## config.mk

```make
export PLATFORM = ihp-sg13g2
export DESIGN_NAME = input_buffer_ctrl
export DESIGN_NICKNAME = d
export VERILOG_FILES = /design/src/rtl/input_buffer_pkg.sv /design/src/rtl/ptr_wrap_inc.sv /design/src/rtl/input_buffer_ctrl.sv
export SDC_FILE = /design/constraint.sdc
export NUM_CORES = 1
export LEC_CHECK = 0
export BUFFER_PORTS_ARGS = -buffer_cell sg13g2_buf_2
export CAP_MARGIN = 0
export CORE_AREA = 18 18 83 86
export DETAILED_ROUTE_END_ITERATION = 10
export DIE_AREA = 0 0 101 104
export GPL_ROUTABILITY_DRIVEN = 0
export PLACE_DENSITY = 0.83
export SYNTH_ARGS = -nofsm -noshare
export SYNTH_HDL_FRONTEND = slang
export SYNTH_SLANG_ARGS = --single-unit
```

## constraint.sdc

```tcl
create_clock -name clk -period 0.83 [get_ports clk]
set_clock_uncertainty 0.1 [all_clocks]
set_input_delay 0.083 -clock clk [delete_from_list [all_inputs] [get_ports clk]]
set_output_delay 0.083 -clock clk [all_outputs]
set_load 0.02 [all_outputs]
```

## src/rtl/input_buffer_pkg.sv

```systemverilog
// Shared types and default geometry for the input buffer and its flip-flop RAM.
package input_buffer_pkg;

    localparam int unsigned IBUF_DATA_WIDTH   = 16;
    localparam int unsigned IBUF_ADDR_WIDTH   = 3;
    localparam int unsigned IBUF_DEPTH        = 5;
    localparam int unsigned IBUF_AFULL_THRESH = 4;

    typedef enum logic [1:0] {
        IBUF_EMPTY   = 2'd0,
        IBUF_PARTIAL = 2'd1,
        IBUF_FULL    = 2'd2
    } ibuf_state_t;

endpackage

```

## src/rtl/ptr_wrap_inc.sv

```systemverilog
// Pointer incrementer that wraps from DEPTH-1 back to 0 (DEPTH need not be a power of two).
// Ports:
//   ptr      - current pointer value
//   en       - advance the pointer by one
//   ptr_next - next pointer value (ptr when en=0)
module ptr_wrap_inc #(
    parameter int unsigned ADDR_WIDTH = 3,
    parameter int unsigned DEPTH      = 5
) (
    input  logic [ADDR_WIDTH-1:0] ptr,
    input  logic                  en,
    output logic [ADDR_WIDTH-1:0] ptr_next
);

    always_comb begin
        ptr_next = ptr;
        if (en) begin
            if (ptr == ADDR_WIDTH'(DEPTH - 1)) begin
                ptr_next = '0;
            end else begin
                ptr_next = ptr + ADDR_WIDTH'(1);
            end
        end
    end

endmodule

```

## src/rtl/input_buffer_ctrl.sv

```systemverilog
// FIFO sequencer for the input-buffer flip-flop RAM: owns the pointers, occupancy
// and EMPTY/PARTIAL/FULL state, drives the RAM ports and the push/pop handshakes.
// Optional feature macro: INPUT_BUFFER_CTRL_ALMOST_FULL_EN (almost_full_o from count).
// Ports:
//   clk, reset                          - clock (rising edge), async active-low reset
//   in_valid_i/in_data_i/in_ready_o     - upstream push handshake
//   out_valid_o/out_data_o/out_ready_i  - downstream pop handshake (data = RAM read data)
//   ram_waddr_o/ram_wenable_o/ram_wdata_o - RAM write port
//   ram_raddr_o/ram_rdata_i             - RAM combinational read port
//   count_o, full_o, empty_o, almost_full_o - status
module input_buffer_ctrl
    import input_buffer_pkg::*;
#(
    parameter int unsigned DATA_WIDTH   = IBUF_DATA_WIDTH,
    parameter int unsigned ADDR_WIDTH   = IBUF_ADDR_WIDTH,
    parameter int unsigned DEPTH        = IBUF_DEPTH,
    parameter int unsigned AFULL_THRESH = IBUF_AFULL_THRESH
) (
    input  logic                          clk,
    input  logic                          reset,
    input  logic                          in_valid_i,
    input  logic [DATA_WIDTH-1:0]         in_data_i,
    output logic                          in_ready_o,
    output logic                          out_valid_o,
    output logic [DATA_WIDTH-1:0]         out_data_o,
    input  logic                          out_ready_i,
    output logic [ADDR_WIDTH-1:0]         ram_waddr_o,
    output logic                          ram_wenable_o,
    output logic [DATA_WIDTH-1:0]         ram_wdata_o,
    output logic [ADDR_WIDTH-1:0]         ram_raddr_o,
    input  logic [DATA_WIDTH-1:0]         ram_rdata_i,
    output logic [$clog2(DEPTH+1)-1:0]    count_o,
    output logic                          full_o,
    output logic                          empty_o,
    output logic                          almost_full_o
);

    localparam int unsigned CW = $clog2(DEPTH + 1);

    ibuf_state_t           state_q, state_d;
    logic [ADDR_WIDTH-1:0] wr_ptr_q, wr_ptr_d;
    logic [ADDR_WIDTH-1:0] rd_ptr_q, rd_ptr_d;
    logic [CW-1:0]         count_q, count_d;
    logic                  push;
    logic                  pop;

    // Handshakes depend only on registered state (and reset), never on the opposite side.
    assign in_ready_o  = reset & (state_q != IBUF_FULL);
    assign out_valid_o = (state_q != IBUF_EMPTY);
    assign push        = in_valid_i & in_ready_o;
    assign pop         = out_valid_o & out_ready_i;

    // RAM ports: write happens on the same edge that advances wr_ptr; read is combinational.
    assign ram_waddr_o   = wr_ptr_q;
    assign ram_wenable_o = push;
    assign ram_wdata_o   = in_data_i;
    assign ram_raddr_o   = rd_ptr_q;
    assign out_data_o    = ram_rdata_i;

    assign count_o = count_q;
    assign full_o  = (state_q == IBUF_FULL);
    assign empty_o = (state_q == IBUF_EMPTY);

    ptr_wrap_inc #(.ADDR_WIDTH(ADDR_WIDTH), .DEPTH(DEPTH)) u_wr_inc (
        .ptr      (wr_ptr_q),
        .en       (push),
        .ptr_next (wr_ptr_d)
    );

    ptr_wrap_inc #(.ADDR_WIDTH(ADDR_WIDTH), .DEPTH(DEPTH)) u_rd_inc (
        .ptr      (rd_ptr_q),
        .en       (pop),
        .ptr_next (rd_ptr_d)
    );

    // Occupancy: simultaneous push and pop leaves it unchanged.
    always_comb begin
        count_d = count_q;
        case ({push, pop})
            2'b10:   count_d = count_q + CW'(1);
            2'b01:   count_d = count_q - CW'(1);
            default: count_d = count_q;
        endcase
    end

    // Next-state logic; DEPTH==1 jumps straight between EMPTY and FULL.
    always_comb begin
        state_d = state_q;
        case (state_q)
            IBUF_EMPTY: begin
                if (push) begin
                    state_d = (DEPTH == 1) ? IBUF_FULL : IBUF_PARTIAL;
                end
            end
            IBUF_PARTIAL: begin
                if (push && !pop && (count_q == CW'(DEPTH - 1))) begin
                    state_d = IBUF_FULL;
                end else if (pop && !push && (count_q == CW'(1))) begin
                    state_d = IBUF_EMPTY;
                end
            end
            IBUF_FULL: begin
                if (pop) begin
                    state_d = (DEPTH == 1) ? IBUF_EMPTY : IBUF_PARTIAL;
                end
            end
            default: state_d = IBUF_EMPTY;
        endcase
    end

    // State, pointer and count registers.
    always_ff @(posedge clk or negedge reset) begin
        if (!reset) begin
            state_q  <= IBUF_EMPTY;
            wr_ptr_q <= '0;
            rd_ptr_q <= '0;
            count_q  <= '0;
        end else begin
            state_q  <= state_d;
            wr_ptr_q <= wr_ptr_d;
            rd_ptr_q <= rd_ptr_d;
            count_q  <= count_d;
        end
    end

`ifdef INPUT_BUFFER_CTRL_ALMOST_FULL_EN
    // Count is cleared in reset, so this is 0 in reset for any nonzero threshold.
    assign almost_full_o = (count_q >= CW'(AFULL_THRESH));
`else
    logic unused_afull_thresh;
    assign unused_afull_thresh = ^CW'(AFULL_THRESH);
    assign almost_full_o       = 1'b0;
`endif

endmodule

```

==> results by group, run 1 <==
Finish
  • Design Area, Final: between 1500 and 2000 µm²
  • Final Util: about two fifths
  • Non-Filler Instances: around 120
  • Ant diodes: 0
  • Layout net count: between 150 and 200
  • Syn-to-layout area delta: 23.3%
  • Share of cells above drive strength 1: between 30 and 40%

Synthesis
  • YS warnings: 1
  • Syn nets: 138
  • Synth Cell Area: ~1400 µm²
  • Synth Area per Inst: between 10 and 15 µm²
  • Multiplexer share of the synthesized area: between 2 and 3%
  • Simple-Gate Fraction of Synth Area: a little under a fifth
  • Most frequent cell after synthesis: buf_1
  • Largest family of logic cells by synthesized area: buffers and inverters
  • Yosys top cell area share: 39.8%
  • Ranking of synthesized cells by area: dfrbpq_1 40%, buf_1 18%, xnor2_1 5.4%
  • #FFs+latches synth: 11
  • Compound-Gate Fraction of Synth Area: under 10%
  • Cell count after synthesis: slightly above 100
  • Ys flop type: dfrbpq_1
  • Area leader, netlist: dfrbpq_1
  • Top post-synthesis cells by count: 33 x buf_1, 11 x dfrbpq_1, 6 x inv_1
  • XOR/XNOR Fraction of Synth Area: under 10%
  • Netlist cell types: 27
  • Sequential share of the synthesized area: 39.8%

Floorplan
  • Die area: 10500 µm²
  • Tap cells: 0
  • Initial Utilization: ~33%
  • Core Footprint: between 4000 and 5000 µm²
  • Die Ht: roughly 100 µm
  • Die width: a little over 100 µm
  • Cell Rows: 17
  • Number of I/O pins: slightly above 80

Global route
  • Antenna violations before repair: 0
  • First-pass GRT wire length: ~4500 µm
  • Total GRT Usage: around 4.0%
  • Largest net degree at the start of global routing: 9
  • Grt ovf: 0
  • Vias in the first global route: 686

Clock tree
  • Num CTS Buffers: 3
  • Hold buffer count at CTS: 0
  • Clk buf depth: 2
  • Num Clock Sinks: 11
  • TritonCTS clock tree: built
  • H-tree levels: 1
  • CTS clk-pin slew, worst paths: 0.06 ns
  • Clk root buf: buf_2
  • Worst-Skew Late Latency: 0.17 ns

Critical path
  • Critical path fanouts, max: 3
  • Worst setup SP type: flop
  • Register-to-Register Path Depth: 5
  • CP endpoint: state_q[0]
  • Crit. Startpoint: state_q[0]
  • CP Data Required Time: a little under 0.8 ns
  • Reg2Reg Setup Slack: -0.14 ns
  • Critical Path End Type: flop
  • RR Endpoint: state_q[0]
  • WS Path Type: flop to flop
  • Worst reg2reg path startpoint: state_q[0]
  • CP arrival: around 0.93 ns

STA
  • FMAX: approximately 1000 MHz
  • Slew @ Worst Pin: 0.232 ns
  • Final Max Tran Viols: 0
  • Final hold viol count: 0
  • Min Tclk post-route: roughly 0.97 ns
  • Pins over their fanout limit: 0
  • Final period util: 117%
  • Worst slew margin: between 90% and 100%
  • Setup ws final: -0.142 ns
  • RSZ-0062 raised after global routing: yes
  • Final setup fails: 16
  • Final TNS setup: -1.62 ns

Drt
  • 1st-pass router iterations: 4
  • WL final: 2960 µm
  • Drt wl/cell: 25.5 µm
  • Via density: around 5.6
  • Antenna-violating nets left: 0
  • Via count: 651
  • 1st-iter DRT viols: 52
  • Metal4 WL: 112 µm
  • Metal2 WL: about 1700 µm
  • DR WL Metal3: roughly 1200 µm
  • Residual DRC: 0

Run
  • MaxCap Viol Count: 0

Worst hold path
  • Worst hold path class: input pin to flop

Power and ir drop
  • Static leakage: between 0.15 and 0.2 µW
  • Total power: ~2600 µW
  • VDD IR max: between 0.009 and 0.01 V
  • Pwr per Cell Area: 1540 nW/µm²

Status
  • Violated checks: setup timing
  • Status: complete, but fails checks

Placement
  • Post-detail-place hpwl: approximately 2100 µm
  • Placed insts: 102
  • Number of I/O port buffers: 17
  • Post-DP Area: 1390 µm²
## worst max-delay path, cell delays in order, from the launching register on
cell	delay, ns
dfrbpq_2	0.21
nand2b_2	0.11
buf_1	0.12
a21oi_2	0.08
a221oi_1	0.15
nand2b_1	0.10
## logic make-up after synthesis
| kind of cell | count (synthesis) |
|---|---|
| muxes | 2 |
| DFF | 11 |
| AOI/OAI and AO/OA | 13 |
| and+or+nand+nor | 28 |
| other | 1 |
| buffers and inverters | 41 |
| xor gates and xnor gates | 6 |
## registers in the layout (all words and copies together) (netlist names)
name         count
count_o          3
ram_raddr_o      3
ram_waddr_o      3
state_q          2
## through the flow
stage | setup slack [ns] | hold WS [ns]
after global routing | -0.211 | 0.00291
after CTS | -0.136 | 0.00663
after global placement | -0.0614 | 0.0661
after detailed placement | -0.0971 | 0.0661
after floorplan | -0.0966 | 0.0357
final | -0.142 | 0.0102
## final cells by class
cell class / count / area (µm²)
clock buffer: 3 / 27.2
tie: 1 / 7.26
fill: 273 / 2460
inverter: 7 / 45.4
timing repair buffer: 44 / 499
sequential: 11 / 544
multi-input combinational: 49 / 541
clock inverter: 1 / 5.44
## placed cells by master (no fill, tap or decap), drive strengths merged, types with 4 or more instances in the layout
master,n
inv,8
o21ai,5
dfrbpq,11
buf,47
xnor2,5
nand2b,5
nand2,4
a21oi,5
nor3,4
nor2,6
## report_power, final
| part | internal (µW) | switching, µW |
|---|---|---|
| Combinational | 581 | 563 |
| Sequential | 1070 | 159 |
| Clock | 76.1 | 119 |
## routing by layer
metal,vias to the layer above,part of all wire (%),track usage (%)
Metal5,-,0.24,0
Metal4,4,3.8,0.803
Metal1,331,-,-
Metal3,30,39,5.49
Metal2,286,57,10.7
## repair_timing
item / CTS / global route
pin swaps: 4 / 1
setup buffers: 7 / 4
endpoints found under the setup margin: 16 / 17
gates resized for setup: 13 / 8
## worst min-delay path by stage
| stage | from | end | slack [ns] | depth (start not counted) |
|---|---|---|---|---|
| 2_1_floorplan | out_ready_i | state_q[1] | 0.04 | 1 |
| 3_3_place_gp | ram_rdata_i[4] | out_data_o[4] | 0.07 | 0 |
| 3_5_place_dp | ram_rdata_i[4] | out_data_o[4] | 0.07 | 0 |
| 4_1_cts | out_ready_i | state_q[1] | 0.007 | 3 |
| 5_1_grt | out_ready_i | state_q[1] | 0.003 | 3 |
| 6_report | out_ready_i | state_q[1] | 0.01 | 3 |
Note: power is estimated with default switching activity, not from simulation.
==> run 2: changes to the inputs <==
Settings changed: CORE_AREA 18 18 83 86 to 30 30 95 98, DIE_AREA 0 0 101 104 to 0 0 125 128.
==> results by group, run 2 (synthesis gave the netlist of run 1 again) <==
Floorplan
  • Die area: roughly 16000 µm²
  • Die Ht: between 100 and 150 µm
  • Number of I/O pins: 83
  • Die width: between 100 and 150 µm
  • Initial Utilization: 32.7%
  • Core Footprint: 4130 µm²
  • Tap cells: 0
  • Cell Rows: 17

Finish
  • Reg area: ~540 µm²
  • Fill count: 283
  • Syn-to-layout area delta: 18.6%
  • Area of the multi-input gates: 539 µm²
  • Share of cells above drive strength 1: 35.4%
  • Design Area, Final: approximately 1600 µm²
  • Non-Filler Instances: roughly 110
  • Most frequent cells in the layout: 18 x buf_2, 18 x buf_1, 8 x dfrbpq_1, 6 x inv_1, 6 x buf_8
  • Layout net count: 150
  • Ant diodes: 0

Placement
  • Post-detail-place hpwl: ~2400 µm
  • Post-DP Area: about 1400 µm²
  • Placed insts: between 100 and 150
  • Number of I/O port buffers: 17
  • Dpl ws: -0.0899 ns

Critical path
  • Worst path cell trace: nand2b_2, inv_4, nor2_2, buf_2, buf_8
  • CP peak stage delay: approximately 0.21 ns
  • Worst setup SP type: flop
  • CP Data Required Time: 0.65 ns
  • Cell family with most CP delay: buffers and inverters
  • Critical Path End Type: output port
  • CP arrival: just under 0.8 ns
  • Slowest CP cell: dfrbpq_2
  • CP bufs+invs: 3
  • WS Path Type: flop to output port
  • Critical path fanouts, max: 4

Drt
  • Via density: 5.80
  • Antenna-violating nets left: 0
  • 1st-iter DRT viols: 61
  • Via count: around 660
  • 1st-pass router iterations: 4
  • Drt wl/cell: around 27 µm
  • Residual DRC: 0
  • WL final: 3010 µm

STA
  • Final hold viol count: 0
  • Min Tclk post-route: 0.970 ns
  • Final TNS setup: -1.46 ns
  • RSZ-0062 raised after global routing: yes
  • Final setup fails: 16
  • Hold Worst Slack: 0.0194 ns
  • Final period util: 117%
  • Final Max Tran Viols: 0
  • Setup ws final: -0.140 ns
  • Worst slew margin: about 91%
  • FMAX: approximately 1000 MHz
  • Slew @ Worst Pin: 0.222 ns
  • Pins over their fanout limit: 0

Status
  • Status: complete, but fails checks
  • Violated checks: setup timing

Clock tree
  • Clk buf depth: 2
  • Clk root buf: buf_2
  • CTS clk-pin slew, worst paths: 0.07 ns
  • H-tree levels: 1
  • Worst-Skew Late Latency: 0.17 ns
  • TritonCTS clock tree: built
  • Num Clock Sinks: 11
  • Num CTS Buffers: 3
  • Hold buffer count at CTS: 0

Global route
  • Vias in the first global route: 699
  • Antenna violations before repair: 0
  • Grt ovf: 0
  • Largest net degree at the start of global routing: 9
  • First-pass GRT wire length: 4590 µm
  • Total GRT Usage: 2.65%

Power and ir drop
  • VDD IR max: about 0.0062 V
  • Pwr per Cell Area: about 1600 nW/µm²
  • Static leakage: 0.165 µW

Worst hold path
  • Worst hold path class: input pin to flop

Run
  • MaxCap Viol Count: 0
[run 2: metal layers]
layer   up-vias  routed length, µm  track usage [%]
Metal5        -                  4                0
Metal4        2                140            0.589
Metal3       32               1240             4.00
Metal2      297               1620             6.39
Metal1      324                  -                -
[run 2: tightest hold or removal path, delay by kind of cell]
family          cells  cell delay [ns]
buf+inv             2             0.15
compound gates      1             0.03
[run 2: where the power goes]
part / internal (µW) / switching, µW
registers: 1070 / 164
clock network: 76.0 / 116
logic: 568 / 553
[run 2: worst paths after layout]
check                      cells past startpoint            from  slack, ns        endpoint
min                                            3     out_ready_i       0.02      state_q[1]
max in group asynchronous                      3           reset       0.27      count_o[0]
min in group asynchronous                      2           reset       0.08  ram_raddr_o[0]
max                                            5      state_q[0]      -0.14   ram_wenable_o
min reg2reg                                    2  ram_waddr_o[2]       0.22  ram_waddr_o[2]
max reg2reg                                    5      state_q[0]      -0.13      count_o[1]
[run 2: area by class of cell]
class | count | share of cell area [%]
sequential | 11 | 33.9
multi-input combinational | 49 | 33.6
timing repair buffer | 41 | 27.2
inverter | 7 | 2.82
clock buffer | 3 | 1.69
tie | 1 | 0.452
clock inverter | 1 | 0.339
[run 2: metrics by stage]
stage,total power [µW],util (%)
floorplan,1890,-
global placement,2170,33.4
detailed placement,2210,33.4
CTS,2470,37.4
global route,2710,38.8
finish,2540,38.8
[run 2: timing repair]
action,in CTS,in global routing
pin swaps,5,1
gates resized for setup,12,6
setup buffers,7,1
setup endpoints to repair,14,16
==> run 3: changes to the inputs <==
Settings changed: REMOVE_ABC_BUFFERS set to 1.
==> results by group, run 3 (synthesis gave the netlist of run 1 again) <==
Finish
  • Ant diodes: 0
  • Most common cell after layout, fill and taps aside: buf_2
  • Syn-to-layout area delta: 24.5%
  • Share of cells above drive strength 1: 38.9%
  • Layout net count: 150
  • Most frequent cells in the layout: 20 x buf_2, 14 x buf_1, 9 x dfrbpq_1, 8 x buf_8, 6 x inv_1
  • Non-Filler Instances: between 100 and 150

Status
  • Status: complete, but fails checks
  • Violated checks: setup timing

Drt
  • 1st-pass router iterations: 3
  • Residual DRC: 0
  • Drt wl/cell: about 35 µm
  • Via density: around 6.3
  • WL final: 3940 µm
  • Via count: 710
  • Antenna-violating nets left: 0
  • 1st-iter DRT viols: 43

Power and ir drop
  • VDD IR max: approximately 0.011 V
  • Int Power: between 1500 and 2000 µW
  • Clock power share: a little over 7%
  • P_sw: between 800 and 900 µW
  • Static leakage: roughly 0.17 µW
  • Total power: between 2000 and 3000 µW
  • Seq pwr share: between 40% and 50%
  • Pwr per Cell Area: ~1500 nW/µm²
  • Logic pwr share: 45.9%
  • Sw Ratio: between 30% and 40%

Critical path
  • CP Data Required Time: 0.77 ns
  • CP peak stage delay: 0.21 ns
  • Slowest CP cell: dfrbpq_2
  • CP arrival: between 0.9 and 1 ns
  • WS Path Type: flop to flop
  • Critical path fanouts, max: 4
  • Worst path cell trace: nand2b_2, inv_4, buf_1, nor3_2, mux2_1, xor2_1
  • Critical Path End Type: flop
  • Worst setup SP type: flop

Clock tree
  • Num CTS Buffers: 3
  • CTS clk-pin slew, worst paths: approximately 0.070 ns
  • Clk buf depth: 2
  • Num Clock Sinks: 11
  • Clk root buf: buf_2
  • Worst-Skew Late Latency: roughly 0.17 ns
  • TritonCTS clock tree: built
  • H-tree levels: 1

Floorplan
  • Cell Rows: 17
  • Die area: between 15000 and 20000 µm²
  • Initial Utilization: about a third
  • Number of I/O pins: 83
  • Die Ht: approximately 130 µm
  • Tap cells: 0
  • Die width: 125 µm
  • Core Footprint: about 4100 µm²

STA
  • Slew @ Worst Pin: around 0.22 ns
  • RSZ-0062 raised after global routing: yes
  • Final Max Tran Viols: 0
  • Final setup fails: 16
  • Final period util: 120%
  • FMAX: between 1000 and 1500 MHz
  • Final hold viol count: 0
  • Pins over their fanout limit: 0
  • Min Tclk post-route: slightly below 1 ns
  • Setup ws final: -0.163 ns
  • Hold Worst Slack: about 0.066 ns
  • Worst slew margin: about nine tenths

Global route
  • Total GRT Usage: under 10%
  • Largest net degree at the start of global routing: 9
  • Antenna violations before repair: 0
  • First-pass GRT wire length: 5320 µm
  • Grt ovf: 0
  • Vias in the first global route: just under 800

Placement
  • Post-detail-place hpwl: 3110 µm
  • Number of I/O port buffers: 17
  • Placed insts: between 100 and 150

Run
  • MaxCap Viol Count: 0

Worst hold path
  • Worst hold path class: input pin to output port
run 3: changes by cell type in the layout (fill, tap and decap cells not counted), sizes merged:
cell and change:
buf -1, dlygate4sd3 +1
run 3: power groups by stage:
| stage | sequential (µW) | combinational [µW] | clock, µW |
|---|---|---|---|
| 2_1_floorplan | 1320 | 452 | 0 |
| 3_3_place_gp | 1210 | 950 | 0 |
| 3_5_place_dp | 1220 | 972 | 0 |
| 4_1_cts | 1220 | 1150 | 191 |
| 5_1_grt | 1250 | 1300 | 214 |
| 6_report | 1220 | 1190 | 186 |
run 3: path summary, 6_finish.rpt:
kind	start	depth (start not counted)	end	slack, ns
max in group asynchronous	reset	3	count_o[2]	0.26
min reg2reg	ram_waddr_o[2]	2	ram_waddr_o[2]	0.23
max reg2reg	state_q[0]	6	count_o[1]	-0.16
min	ram_rdata_i[0]	0	out_data_o[0]	0.07
max	state_q[0]	6	count_o[1]	-0.16
min in group asynchronous	reset	2	ram_raddr_o[0]	0.08
run 3: routing by layer:
| metal | track usage [%] | wire length, µm | vias to the layer above | part of all wire, % |
|---|---|---|---|---|
| Metal1 | - | - | 323 | - |
| Metal3 | 4.71 | 1490 | 40 | 38 |
| Metal5 | 1.99 | 631 | - | 16 |
| Metal4 | 0 | 59 | 26 | 1.5 |
| Metal2 | 6.48 | 1760 | 321 | 45 |
run 3: timing repair:
| action | CTS | global route |
|---|---|---|
| pin swaps | 5 | 6 |
| resized for setup | 21 | 7 |
| setup buffers | 5 | 3 |
| hold endpoints to repair | 0 | 1 |
| endpoints found under the setup margin | 16 | 17 |
| hold buffers | 0 | 1 |
run 3: layout make-up:
class	instances	area, µm²
Fill cell	251	2450
Multi-Input combinational cell	49	552
Sequential cell	11	543
Timing Repair Buffer	41	506
Inverter	7	45.4
Clock buffer	3	27.2
Tie cell	1	7.26
Clock inverter	1	5.44
run 3: critical path: cells and delay by family (launching register included):
kind          cells  cell delay, ns
flops             1            0.21
buf+inv           2            0.11
simple gates      2            0.22
mux               1            0.13
xor+xnor          1            0.09
run 3: metrics by stage:
stage	setup slack, ns	TNS, ns	area (µm²)	util [%]
after floorplan	-0.232	-1.56	1100	-
after global placement	-0.0612	-0.412	1370	33.2
after detailed placement	-0.108	-0.782	1370	33.2
after CTS	-0.137	-1.39	1610	38.9
after global routing	-0.214	-2.49	1690	40.8
final	-0.163	-1.61	1690	40.8
